--- src/rtl/tx_fifo_feeder.sv ---
// tx_fifo_feeder: transmit-side byte FIFO that drains into a tx_serial UART
// through the sbyte/send/busy handshake.
// Build option: define TX_FIFO_OVF_EN to enable the sticky overflow flag `ovf`.
// When it is undefined, `ovf` is tied low and no overflow logic exists.
module tx_fifo_feeder #(
  parameter int DEPTH_LOG2 = 4
) (
  input  logic                  clk100,
  input  logic                  reset_n,
  input  logic [7:0]            wr_byte,
  input  logic                  wr_en,
  output logic                  full,
  output logic                  empty,
  output logic [DEPTH_LOG2:0]   level,
  output logic                  ovf,
  output logic [7:0]            sbyte,
  output logic                  send,
  input  logic                  busy
);

  localparam int DEPTH = 1 << DEPTH_LOG2;
  localparam logic [DEPTH_LOG2:0]   LVL_FULL = (DEPTH_LOG2+1)'(DEPTH);
  localparam logic [DEPTH_LOG2:0]   LVL_ZERO = (DEPTH_LOG2+1)'(0);
  localparam logic [DEPTH_LOG2:0]   LVL_ONE  = (DEPTH_LOG2+1)'(1);
  localparam logic [DEPTH_LOG2-1:0] PTR_ZERO = DEPTH_LOG2'(0);
  localparam logic [DEPTH_LOG2-1:0] PTR_ONE  = DEPTH_LOG2'(1);

  typedef enum logic [1:0] {
    ST_IDLE    = 2'd0,
    ST_SEND    = 2'd1,
    ST_WAIT_HI = 2'd2,
    ST_WAIT_LO = 2'd3
  } state_t;

  logic [7:0]            r_mem [DEPTH];
  logic [DEPTH_LOG2-1:0] r_wp;
  logic [DEPTH_LOG2-1:0] r_rp;
  logic [DEPTH_LOG2:0]   r_level;
  state_t                r_state;
  logic [7:0]            r_sbyte;
  logic                  r_send;

  logic w_full;
  logic w_empty;
  logic w_push;
  logic w_pop;

  // Flags decode from the registered occupancy, so a byte written into an
  // empty FIFO only becomes poppable on the following cycle.
  assign w_full  = (r_level == LVL_FULL);
  assign w_empty = (r_level == LVL_ZERO);

  // A write while full is dropped even if a pop happens in the same cycle.
  assign w_push  = wr_en & ~w_full;
  assign w_pop   = (r_state == ST_IDLE) & ~w_empty & ~busy;

  assign full    = w_full;
  assign empty   = w_empty;
  assign level   = r_level;
  assign sbyte   = r_sbyte;
  assign send    = r_send;

  // Storage array write; contents are intentionally left unreset.
  always_ff @(posedge clk100) begin
    if (w_push) begin
      r_mem[r_wp] <= wr_byte;
    end
  end

  // Write pointer advances on every accepted byte and wraps modulo depth.
  always_ff @(posedge clk100 or negedge reset_n) begin
    if (!reset_n) begin
      r_wp <= PTR_ZERO;
    end else if (w_push) begin
      r_wp <= r_wp + PTR_ONE;
    end
  end

  // Occupancy counter: +1 on push, -1 on pop, unchanged when both or neither.
  always_ff @(posedge clk100 or negedge reset_n) begin
    if (!reset_n) begin
      r_level <= LVL_ZERO;
    end else begin
      case ({w_push, w_pop})
        2'b10:   r_level <= r_level + LVL_ONE;
        2'b01:   r_level <= r_level - LVL_ONE;
        default: r_level <= r_level;
      endcase
    end
  end

  // Drain FSM: pop into sbyte, pulse send, then track busy high then low.
  always_ff @(posedge clk100 or negedge reset_n) begin
    if (!reset_n) begin
      r_state <= ST_IDLE;
      r_send  <= 1'b0;
      r_sbyte <= 8'h00;
      r_rp    <= PTR_ZERO;
    end else begin
      r_send <= 1'b0;
      case (r_state)
        ST_IDLE: begin
          if (w_pop) begin
            r_sbyte <= r_mem[r_rp];
            r_rp    <= r_rp + PTR_ONE;
            r_send  <= 1'b1;
            r_state <= ST_SEND;
          end
        end
        ST_SEND: begin
          r_state <= ST_WAIT_HI;
        end
        ST_WAIT_HI: begin
          // tx_serial raises busy one cycle after send; do not re-trigger early.
          if (busy) begin
            r_state <= ST_WAIT_LO;
          end
        end
        ST_WAIT_LO: begin
          if (!busy) begin
            r_state <= ST_IDLE;
          end
        end
        default: begin
          r_state <= ST_IDLE;
        end
      endcase
    end
  end

`ifdef TX_FIFO_OVF_EN
  logic r_ovf;

  // Sticky overflow: set by any write attempt while full, cleared only by reset.
  always_ff @(posedge clk100 or negedge reset_n) begin
    if (!reset_n) begin
      r_ovf <= 1'b0;
    end else if (wr_en && w_full) begin
      r_ovf <= 1'b1;
    end
  end

  assign ovf = r_ovf;
`else
  assign ovf = 1'b0;
`endif

endmodule

--- config.mk ---
export PLATFORM = ihp-sg13g2
export DESIGN_NAME = tx_fifo_feeder
export DESIGN_NICKNAME = d
export VERILOG_FILES = /design/src/rtl/tx_fifo_feeder.sv
export SDC_FILE = /design/constraint.sdc
export NUM_CORES = 1
export LEC_CHECK = 0
export ABC_AREA = 1
export BUFFER_PORTS_ARGS = -buffer_cell sg13g2_buf_2
export CAP_MARGIN = 40
export CORE_MARGIN = 25
export CORE_UTILIZATION = 55
export DETAILED_ROUTE_END_ITERATION = 8
export MAX_ROUTING_LAYER = Metal4
export PLACE_DENSITY = 0.8
export SKIP_LAST_GASP = 1
export SLEW_MARGIN = 10
export SYNTH_ARGS = -nofsm -noshare
export SYNTH_HDL_FRONTEND = slang
export SYNTH_SLANG_ARGS = --single-unit
--- constraint.sdc ---
create_clock -name clk100 -period 1 [get_ports clk100]
set_input_delay 0.15 -clock clk100 [delete_from_list [all_inputs] [get_ports clk100]]
set_output_delay 0.15 -clock clk100 [all_outputs]
set_load 0.05 [all_outputs]
==> impl_metrics.env, run 1 <==
export IMPL_cp_required_ps=1210
export IMPL_nets=1135
export IMPL_dpl_worst_slack_ps=-197
export IMPL_hp_class="input pin to flip-flop"
export IMPL_fillers=713
export IMPL_syn_avg_cell_area_sq_um=16.7
export IMPL_grt_start_max_net_pins=17
export IMPL_grt_total_usage_pct=14.7
export IMPL_netSwitchingFraction_pct=29.6
export IMPL_violations="fanout limit, setup timing"
export IMPL_route_detailed_drc=0
export IMPL_ir_drop_uv=39100
export IMPL_core_area_sq_um=23200
export IMPL_outcome="complete, but fails checks"
export IMPL_finalClockSkew_ps=7.22
export IMPL_grt_pass1_vias=6810
export IMPL_cts_root_buf="buf_8"
export IMPL_max_cap_violations=0
export IMPL_syn_inst=776
export IMPL_insertedDiodeCount=0
export IMPL_drv_fanout=1
export IMPL_p_int_mw=21.5
export IMPL_gr_total_overflow=0
export IMPL_yosysMostFrequentCell="dfrbpq_1"
export IMPL_htreeDepth=5
export IMPL_slowest_delay_ps=190
export IMPL_yosysWarningCount=1
export IMPL_max_freq_mhz=779
export IMPL_die_w_um=204
export IMPL_synthToLayoutAreaGrowth_pct=46.6
export IMPL_dr_pass1_iters=5
export IMPL_crit_chain="nor2_2 -> nand3_1 -> nand2_2 -> buf_2 -> nor3_2 -> buf_2 -> nand2_2 -> buf_8 -> o21ai_1"
export IMPL_routedWlPerCell_um=31.1
export IMPL_synth_seq_area_share_pct=57.3
export IMPL_taps=0
export IMPL_via_per_inst=6.40
export IMPL_vias=7227
export IMPL_power_density_nw_per_um2=1600
export IMPL_clock_latency_ps=370
export IMPL_cp_start_kind="flip-flop"
export IMPL_worst_hold_slack_ps=64.9
export IMPL_initial_core_util_pct=56.1
export IMPL_seq_area_sq_um=7460
export IMPL_setup_ws_ps=-284
export IMPL_synth_common_cells="152 x dfrbpq_1, 141 x o21ai_1, 119 x nand2_1"
export IMPL_p_sw_mw=9.04
export IMPL_syn_area_sq_um=13000
export IMPL_cts_tree="done"
export IMPL_p_leak_nw=481
export IMPL_antenna_found_initial=0
export IMPL_drive_gt1_share_pct=34.2
export IMPL_cp_slowest_cell="dfrbpq_2"
export IMPL_clk_pin_slew_ps=30
export IMPL_pin_count=29
export IMPL_synth_ff_latch_count=152
export IMPL_place_congestion=0.612
export IMPL_routed_wl_um=35100
export IMPL_arrival_ps=1500
export IMPL_relSlewSlack_pct=90.5
export IMPL_multiInputGateArea_sq_um=5110
export IMPL_worstSetupPathType="flip-flop to flip-flop"
export IMPL_cts_made_buffers=49
export IMPL_die_y_um=204
export IMPL_fin_crit_sh_pct=128
export IMPL_p_comb_share_pct=33.0
export IMPL_dieArea_sq_um=41500
export IMPL_synth_distinct_cells=27
export IMPL_port_buffers=27
export IMPL_cts_sinks=152
export IMPL_post_route_min_period_ps=1280
export IMPL_worst_path_max_fanout=5
export IMPL_endpoint_kind="flip-flop"
export IMPL_setup_violations=144
export IMPL_synth_top_area_share_pct=57.3
export IMPL_ant_nets=0
export IMPL_worstMarginPinSlew_ps=237
export IMPL_dp_hpwl_um=21100
export IMPL_clkPwrFrac_pct=22.9
export IMPL_yosys_area_top_type="dfrbpq_1"
export IMPL_rows=40
export IMPL_drt_iter0_drc=659
export IMPL_pwr_share_seq_pct=44.1
export IMPL_netlist_top_cells_area="dfrbpq_1 57%, o21ai_1 9.8%, nand2_1 6.6%, a21oi_1 5.6%, nor2_1 2.6%"
export IMPL_hold_viol=0
export IMPL_clockBufferDepth=3
export IMPL_synth_ff_type="dfrbpq_1"
export IMPL_rsz0062_at_grt="true"
export IMPL_grt_pass1_wl_um=50400
export IMPL_drv_slew=0
routing by layer:
layer   wire length (um)  track usage [%]  part of all wire, %
Metal2             18400             28.9                   53
Metal3             13100             14.3                   37
Metal4              3570             1.03                   10
Metal5                 0                -                    0
critical path, delay by kind of cell, from the launching register on:
| family | cells | cell delay [ps] |
|---|---|---|
| DFF | 1 | 190 |
| buffers and inverters | 3 | 370 |
| AOI/OAI and AO/OA | 1 | 150 |
| and+or+nand+nor | 5 | 430 |
per-stage QoR:
step                      instance area [sq um]  setup TNS (ps)  power (mW)  utilization [%]  std cells
final                                     19100          -24100        30.5             82.3       1129
after detailed placement                  15600          -14980        20.7             67.4       1040
after global routing                      19100          -34900        31.6             82.3       1129
after floorplan                           14200          -23350        17.7                -        903
after CTS                                 18600          -15370        29.2             80.3       1127
after global placement                    15600          -12280        20.4             67.4       1040
cell usage in the layout (no fill, tap or decap), types with 6 or more instances in the layout:
master / count
a21o_1: 8
a21oi_1: 35
a21oi_2: 51
a221oi_1: 8
a22oi_1: 15
buf_1: 55
buf_16: 32
buf_2: 62
buf_4: 10
buf_8: 107
dfrbpq_1: 145
dfrbpq_2: 7
inv_1: 52
inv_2: 6
nand2_1: 82
nand2_2: 57
nand3_1: 37
nor2_1: 20
nor2_2: 40
nor2b_2: 6
o21ai_1: 141
tiehi: 128
xnor2_1: 6
area by class of cell:
| class | count | area share (%) |
|---|---|---|
| Inverter | 55 | 1.77 |
| Clock inverter | 8 | 0.229 |
| Tie cell | 129 | 4.91 |
| Clock buffer | 49 | 7.89 |
| Multi-Input combinational cell | 514 | 26.8 |
| Timing Repair Buffer | 222 | 19.2 |
| Sequential cell | 152 | 39.1 |
sequential cells by signal, summed over array words and instances (netlist names):
signal	count
r_mem	128
r_state	2
level	5
r_wp	4
sbyte	8
send	1
r_rp	4
power by group through the flow:
stage | Combinational (mW) | Sequential (mW) | Clock, mW
global route | 10.8 | 13.6 | 7.26
floorplan | 4.43 | 13.3 | 0
finish | 10.1 | 13.5 | 6.99
detailed placement | 7.45 | 13.3 | 0
CTS | 8.97 | 13.3 | 6.91
global placement | 7.21 | 13.2 | 0
logic make-up after synthesis:
kind of cell    synth area share, %
other cells                   0.112
flops                          57.3
compound gates                 19.0
buf+inv                        7.07
xor+xnor                      0.782
simple gates                   15.7
final timing paths:
check                          endpoint   startpoint  cells after the start  slack, ps
setup reg to reg            r_mem[1][5]     level[3]                      9       -280
max in group asynchronous       r_rp[3]      reset_n                      3        380
setup / recovery            r_mem[1][5]     level[3]                      9       -280
min in group asynchronous      sbyte[5]      reset_n                      2        390
hold / removal             r_mem[13][6]   wr_byte[6]                      3         60
hold reg to reg             r_mem[7][4]  r_mem[7][4]                      2        290
what timing repair did:
item,4_1_cts,5_1_grt
hold buffers,4,1
setup buffers,31,12
gates resized for setup,150,69
pin swaps,35,23
endpoints found under the setup margin,148,153
gates cloned,0,0
hold endpoints to repair,5,3
Note: power is estimated with default switching activity, not from simulation.
==> run 2: changes to the inputs <==
--- a/config.mk
+++ b/config.mk
@@ -12,7 +12,7 @@
 export CORE_UTILIZATION = 55
 export DETAILED_ROUTE_END_ITERATION = 8
 export MAX_ROUTING_LAYER = Metal4
-export PLACE_DENSITY = 0.8
+export PLACE_DENSITY = 0.78
 export SKIP_LAST_GASP = 1
 export SLEW_MARGIN = 10
 export SYNTH_ARGS = -nofsm -noshare
==> run 2 against run 1 <==
The flow still finishes with violations (fanout limit, setup timing). Utilization decreased by 2.8 points. Highest routed layer unchanged. Register-to-register slack better by 60 ps. Routed wire length decreased by 15%. Sequential power about the same. Sequential share of layout area increased by 1.4 points. Clock power fell by 2%. Total power decreased by 4.2%. Largest power group unchanged. Via count down 8.3%. Setup slack improved by 58 ps.
==> impl_metrics.env, run 2 (synthesis gave the netlist of run 1 again) <==
export IMPL_insertedDiodeCount=0
export IMPL_cp_start_kind="flip-flop"
export IMPL_pin_count=29
export IMPL_p_sw_mw=8.28
export IMPL_cp_required_ps=1250
export IMPL_antenna_found_initial=0
export IMPL_worstMarginPinSlew_ps=252
export IMPL_max_cap_violations=0
export IMPL_final_common_cell="dfrbpq_1"
export IMPL_post_route_util_pct=79.5
export IMPL_setup_ws_ps=-226
export IMPL_largest_reg_flops=128
export IMPL_rows=40
export IMPL_p_int_mw=21.0
export IMPL_p_comb_share_pct=31.0
export IMPL_via_per_inst=5.84
export IMPL_drive_gt1_share_pct=31.5
export IMPL_taps=0
export IMPL_clock_latency_ps=370
export IMPL_fin_crit_sh_pct=123
export IMPL_outcome="complete, but fails checks"
export IMPL_violations="fanout limit, setup timing"
export IMPL_grt_pass1_vias=6483
export IMPL_nets=1141
export IMPL_place_area_sq_um=15700
export IMPL_dp_cells=1049
export IMPL_synthToLayoutAreaGrowth_pct=41.7
export IMPL_routed_wl_um=29900
export IMPL_core_area_sq_um=23200
export IMPL_grt_start_max_net_pins=17
export IMPL_dr_pass1_iters=5
export IMPL_final_cell_area_sq_um=18400
export IMPL_worst_path_max_fanout=6
export IMPL_netSwitchingFraction_pct=28.3
export IMPL_clk_pin_slew_ps=30
export IMPL_finalClockSkew_ps=5.25
export IMPL_cts_root_buf="buf_8"
export IMPL_regMostFlops="r_mem"
export IMPL_max_freq_mhz=816
export IMPL_setup_violations=151
export IMPL_cts_tree="done"
export IMPL_ant_nets=0
export IMPL_route_detailed_drc=0
export IMPL_dp_hpwl_um=21000
export IMPL_clockBufferDepth=3
export IMPL_drv_fanout=1
export IMPL_dieArea_sq_um=41500
export IMPL_power_density_nw_per_um2=1590
export IMPL_cts_made_buffers=49
export IMPL_arrival_ps=1480
export IMPL_drt_iter0_drc=442
export IMPL_hold_viol=0
export IMPL_grt_pass1_wl_um=45100
export IMPL_fillers=844
export IMPL_drv_slew=0
export IMPL_worstSetupPathType="flip-flop to flip-flop"
export IMPL_htreeDepth=5
export IMPL_final_cells=1135
export IMPL_routedWlPerCell_um=26.3
export IMPL_finalSetupTns_ps=-20540
export IMPL_rsz0062_at_grt="true"
export IMPL_die_y_um=204
export IMPL_hp_class="input pin to flip-flop"
export IMPL_worst_hold_slack_ps=46.1
export IMPL_pwr_share_seq_pct=45.6
export IMPL_place_congestion=0.624
export IMPL_mostFrequentLayoutCells="145 x dfrbpq_1, 141 x o21ai_1, 128 x tiehi"
export IMPL_vias=6626
export IMPL_ir_drop_uv=44400
export IMPL_gr_total_overflow=0
export IMPL_initial_core_util_pct=56.1
export IMPL_die_w_um=204
export IMPL_cts_sinks=152
export IMPL_post_route_min_period_ps=1230
export IMPL_port_buffers=27
export IMPL_relSlewSlack_pct=89.9
export IMPL_p_leak_nw=478
export IMPL_clkPwrFrac_pct=23.4
export IMPL_grt_total_usage_pct=13.1
export IMPL_endpoint_kind="flip-flop"
-- run 2: changes by cell type in the layout (fill, tap and decap cells not counted), sizes merged --
cell         delta
buf             +8
dlygate4sd3     -2
-- run 2: worst max-delay path, stage by stage (launching register included) --
cell	delay, ps
dfrbpq_2	180
nor2_2	70
buf_1	80
nand2_2	50
nor2b_2	70
nor2b_2	50
nand2_2	80
inv_2	50
nor3_1	160
nor2_2	90
a21oi_2	90
nand3_1	90
nand2_1	50
-- run 2: power groups by stage --
stage | clock network (mW) | logic, mW | registers [mW]
2_1_floorplan | 0 | 4.43 | 13.3
3_3_place_gp | 0 | 7.41 | 13.2
3_5_place_dp | 0 | 7.65 | 13.2
4_1_cts | 6.88 | 8.34 | 13.3
5_1_grt | 7.19 | 9.84 | 13.5
6_report | 6.85 | 9.06 | 13.3
-- run 2: per-layer routing --
metal	wire length, um	track usage (%)	vias up
Metal3	11600	13.6	298
Metal5	0	-	-
Metal4	2390	0.664	0
Metal1	-	-	3323
Metal2	15900	25.0	3005
-- run 2: worst paths after layout --
kind	startpoint	to	slack [ps]	cells past startpoint
worst max-delay path	level[3]	level[4]	-230	12
worst min-delay path	wr_byte[6]	r_mem[12][6]	50	3
worst max register to register	level[3]	level[4]	-230	12
worst min register to register	r_mem[11][0]	r_mem[11][0]	290	2
max in group asynchronous	reset_n	sbyte[4]	330	3
min in group asynchronous	reset_n	r_rp[3]	400	2
-- run 2: cell type report --
type / count / area [sq um] / share of cell area, %
Tie cell: 129 / 936 / 5.08
Clock inverter: 8 / 43.5 / 0.236
Multi-Input combinational cell: 514 / 5080 / 27.6
Inverter: 55 / 323 / 1.75
Clock buffer: 49 / 1500 / 8.17
Timing Repair Buffer: 228 / 3070 / 16.7
Sequential cell: 152 / 7460 / 40.5
-- run 2: stage by stage --
step	total power, mW	worst slack (ps)
global route	30.6	-324
detailed placement	20.9	-202
finish	29.2	-226
global placement	20.6	-160
CTS	28.5	-170
floorplan	17.7	-384
-- run 2: what timing repair did --
action | in CTS | in global routing
resized for setup | 88 | 77
setup buffers | 22 | 14
hold buffers | 3 | 0
endpoints found under the hold margin | 3 | 0
setup endpoints to repair | 149 | 154
pin swaps | 27 | 35
==> run 3: changes to the inputs <==
--- a/config.mk
+++ b/config.mk
@@ -6,10 +6,11 @@
 export NUM_CORES = 1
 export LEC_CHECK = 0
 export ABC_AREA = 1
-export BUFFER_PORTS_ARGS = -buffer_cell sg13g2_buf_2
+export BUFFER_PORTS_ARGS = -buffer_cell sg13g2_buf_4
 export CAP_MARGIN = 40
 export CORE_MARGIN = 25
 export CORE_UTILIZATION = 55
+export CTS_CLUSTER_SIZE = 4
 export DETAILED_ROUTE_END_ITERATION = 8
 export MAX_ROUTING_LAYER = Metal4
 export PLACE_DENSITY = 0.78
==> run 3 against run 2 <==
The flow still finishes with violations (fanout limit, setup timing). Global-route usage grew 0.25 points. Combinational power grew 3.0%. Largest power group unchanged. Sequential share of layout area shrank 0.41 points. Critical path type unchanged. Largest cell class unchanged. Final cell count shrank 1.1%. Critical endpoint is now r_mem[12][7].
==> impl_metrics.env, run 3 (synthesis gave the netlist of run 1 again) <==
export IMPL_cp_slowest_cell="dfrbpq_2"
export IMPL_initial_core_util_pct=56.1
export IMPL_taps=0
export IMPL_regMostFlops="r_mem"
export IMPL_pwr_share_seq_pct=45.1
export IMPL_clkPwrFrac_pct=23.4
export IMPL_post_route_min_period_ps=1240
export IMPL_rows=40
export IMPL_grt_total_usage_pct=13.4
export IMPL_routedWlPerCell_um=27.9
export IMPL_rsz0062_at_grt="true"
export IMPL_reg2reg_slack_ps=-240
export IMPL_outcome="complete, but fails checks"
export IMPL_worstSetupPathType="flip-flop to flip-flop"
export IMPL_setup_violations=148
export IMPL_mostFrequentLayoutCells="145 x dfrbpq_1, 141 x o21ai_1, 128 x tiehi"
export IMPL_power_density_nw_per_um2=1590
export IMPL_htreeDepth=5
export IMPL_route_detailed_drc=0
export IMPL_nets=1129
export IMPL_max_freq_mhz=807
export IMPL_hold_viol=0
export IMPL_setup_ws_ps=-239
export IMPL_vias=6874
export IMPL_cpMostUsedCell="nor2_2"
export IMPL_grt_pass1_vias=6585
export IMPL_dieArea_sq_um=41500
export IMPL_via_per_inst=6.12
export IMPL_netSwitchingFraction_pct=28.7
export IMPL_worstHoldPathCells=3
export IMPL_p_int_mw=21.1
export IMPL_dr_pass1_iters=5
export IMPL_drv_slew=0
export IMPL_drt_iter0_drc=579
export IMPL_pin_count=29
export IMPL_cp_start_kind="flip-flop"
export IMPL_clock_latency_ps=370
export IMPL_worstMarginPinSlew_ps=365
export IMPL_die_w_um=204
export IMPL_ff2ff_path_depth=12
export IMPL_clk_pin_slew_ps=30
export IMPL_cts_made_buffers=49
export IMPL_slowest_delay_ps=180
export IMPL_worstReg2RegStart="level[1]"
export IMPL_worstHoldStart="busy"
export IMPL_die_y_um=204
export IMPL_crit_chain="nor2_2 -> nand3_1 -> nand2_2 -> buf_1 -> inv_2 -> nand3_1 -> buf_4 -> nor2_2 -> buf_8 -> buf_8 -> nor2_2 -> a21oi_2"
export IMPL_cts_sinks=152
export IMPL_core_area_sq_um=23200
export IMPL_cp_required_ps=1230
export IMPL_r2r_end="r_mem[12][7]"
export IMPL_routed_wl_um=31400
export IMPL_cts_root_buf="buf_8"
export IMPL_relSlewSlack_pct=85.4
export IMPL_drv_fanout=1
export IMPL_place_area_sq_um=15700
export IMPL_p_sw_mw=8.52
export IMPL_insertedDiodeCount=0
export IMPL_ant_nets=0
export IMPL_p_comb_share_pct=31.5
export IMPL_max_cap_violations=0
export IMPL_final_common_cell="dfrbpq_1"
export IMPL_cts_tree="done"
export IMPL_min_to="r_state[0]"
export IMPL_arrival_ps=1470
export IMPL_worst_path_buf_inv=5
export IMPL_port_buffers=27
export IMPL_fin_crit_sh_pct=124
export IMPL_antenna_found_initial=0
export IMPL_final_cell_area_sq_um=18600
export IMPL_endpoint_kind="flip-flop"
export IMPL_place_congestion=0.607
export IMPL_finalClockSkew_ps=4.62
export IMPL_p_leak_nw=486
export IMPL_clockBufferDepth=3
export IMPL_grt_pass1_wl_um=46200
export IMPL_synthToLayoutAreaGrowth_pct=43.2
export IMPL_violations="fanout limit, setup timing"
export IMPL_grt_start_max_net_pins=17
export IMPL_drive_gt1_share_pct=31.2
export IMPL_crit_family="simple AND/OR/NAND/NOR gates"
export IMPL_worst_hold_slack_ps=78.1
export IMPL_gr_total_overflow=0
export IMPL_hp_class="input pin to flip-flop"
export IMPL_worst_path_max_fanout=6
export IMPL_largest_reg_flops=128
export IMPL_ir_drop_uv=16000
export IMPL_dp_hpwl_um=20700
==> run 3: power by group through the flow <==
stage                     logic, mW  clock network [mW]  registers (mW)
after floorplan                4.43                   0            13.3
after global placement         7.49                   0            13.2
after detailed placement       7.74                   0            13.3
after CTS                      8.61                6.91            13.3
after global routing           10.1                7.22            13.6
final                          9.33                6.93            13.4
==> run 3: worst min-delay path, cell delays in order <==
cell and delay, ps:
buf_4 60, buf_1 80, a21o_1 120
==> run 3: routing by layer <==
layer   wire length [um]  up-vias  share of wire [%]  track usage (%)
Metal5                 0        -                  0                -
Metal2             16700     3197                 53             25.8
Metal1                 -     3310                  -                -
Metal4              2580        0                8.2            0.612
Metal3             12100      367                 38             13.7
==> run 3: what timing repair did <==
item	CTS	global route
pin swaps	43	15
setup buffers	22	15
endpoints found under the setup margin	148	152
hold endpoints to repair	25	0
hold buffers	8	0
gates resized for setup	89	67
==> run 3: per-stage QoR <==
| step | worst slack, ps | cells | TNS, ps | util (%) | power (mW) |
|---|---|---|---|---|---|
| detailed placement | -214 | 1034 | -17940 | 67.8 | 21.0 |
| floorplan | -384 | 903 | -23350 | - | 17.7 |
| CTS | -199 | 1118 | -18550 | 78.1 | 28.8 |
| finish | -239 | 1123 | -23860 | 80.4 | 29.6 |
| global placement | -160 | 1034 | -10840 | 67.8 | 20.7 |
| global route | -327 | 1123 | -34560 | 80.4 | 30.9 |
==> run 3: final cells by class <==
type / instances / area, sq um
flip-flops and latches: 152 / 7460
multi-input cells: 514 / 5110
repair buffers: 216 / 3220
clock inverters: 8 / 43.5
tie cells: 129 / 936
clock buffers: 49 / 1500
inverters: 55 / 330
fillers: 780 / 4550
==> run 3: worst max-delay path by stage <==
| stage | slack, ps | depth (start not counted) | startpoint | to |
|---|---|---|---|---|
| CTS | -200 | 9 | level[2] | r_mem[10][7] |
| finish | -240 | 12 | level[1] | r_mem[12][7] |
| detailed placement | -210 | 9 | level[1] | level[2] |
| global route | -330 | 12 | level[1] | r_mem[12][7] |
| global placement | -160 | 9 | level[1] | level[2] |
| floorplan | -380 | 14 | level[0] | level[3] |
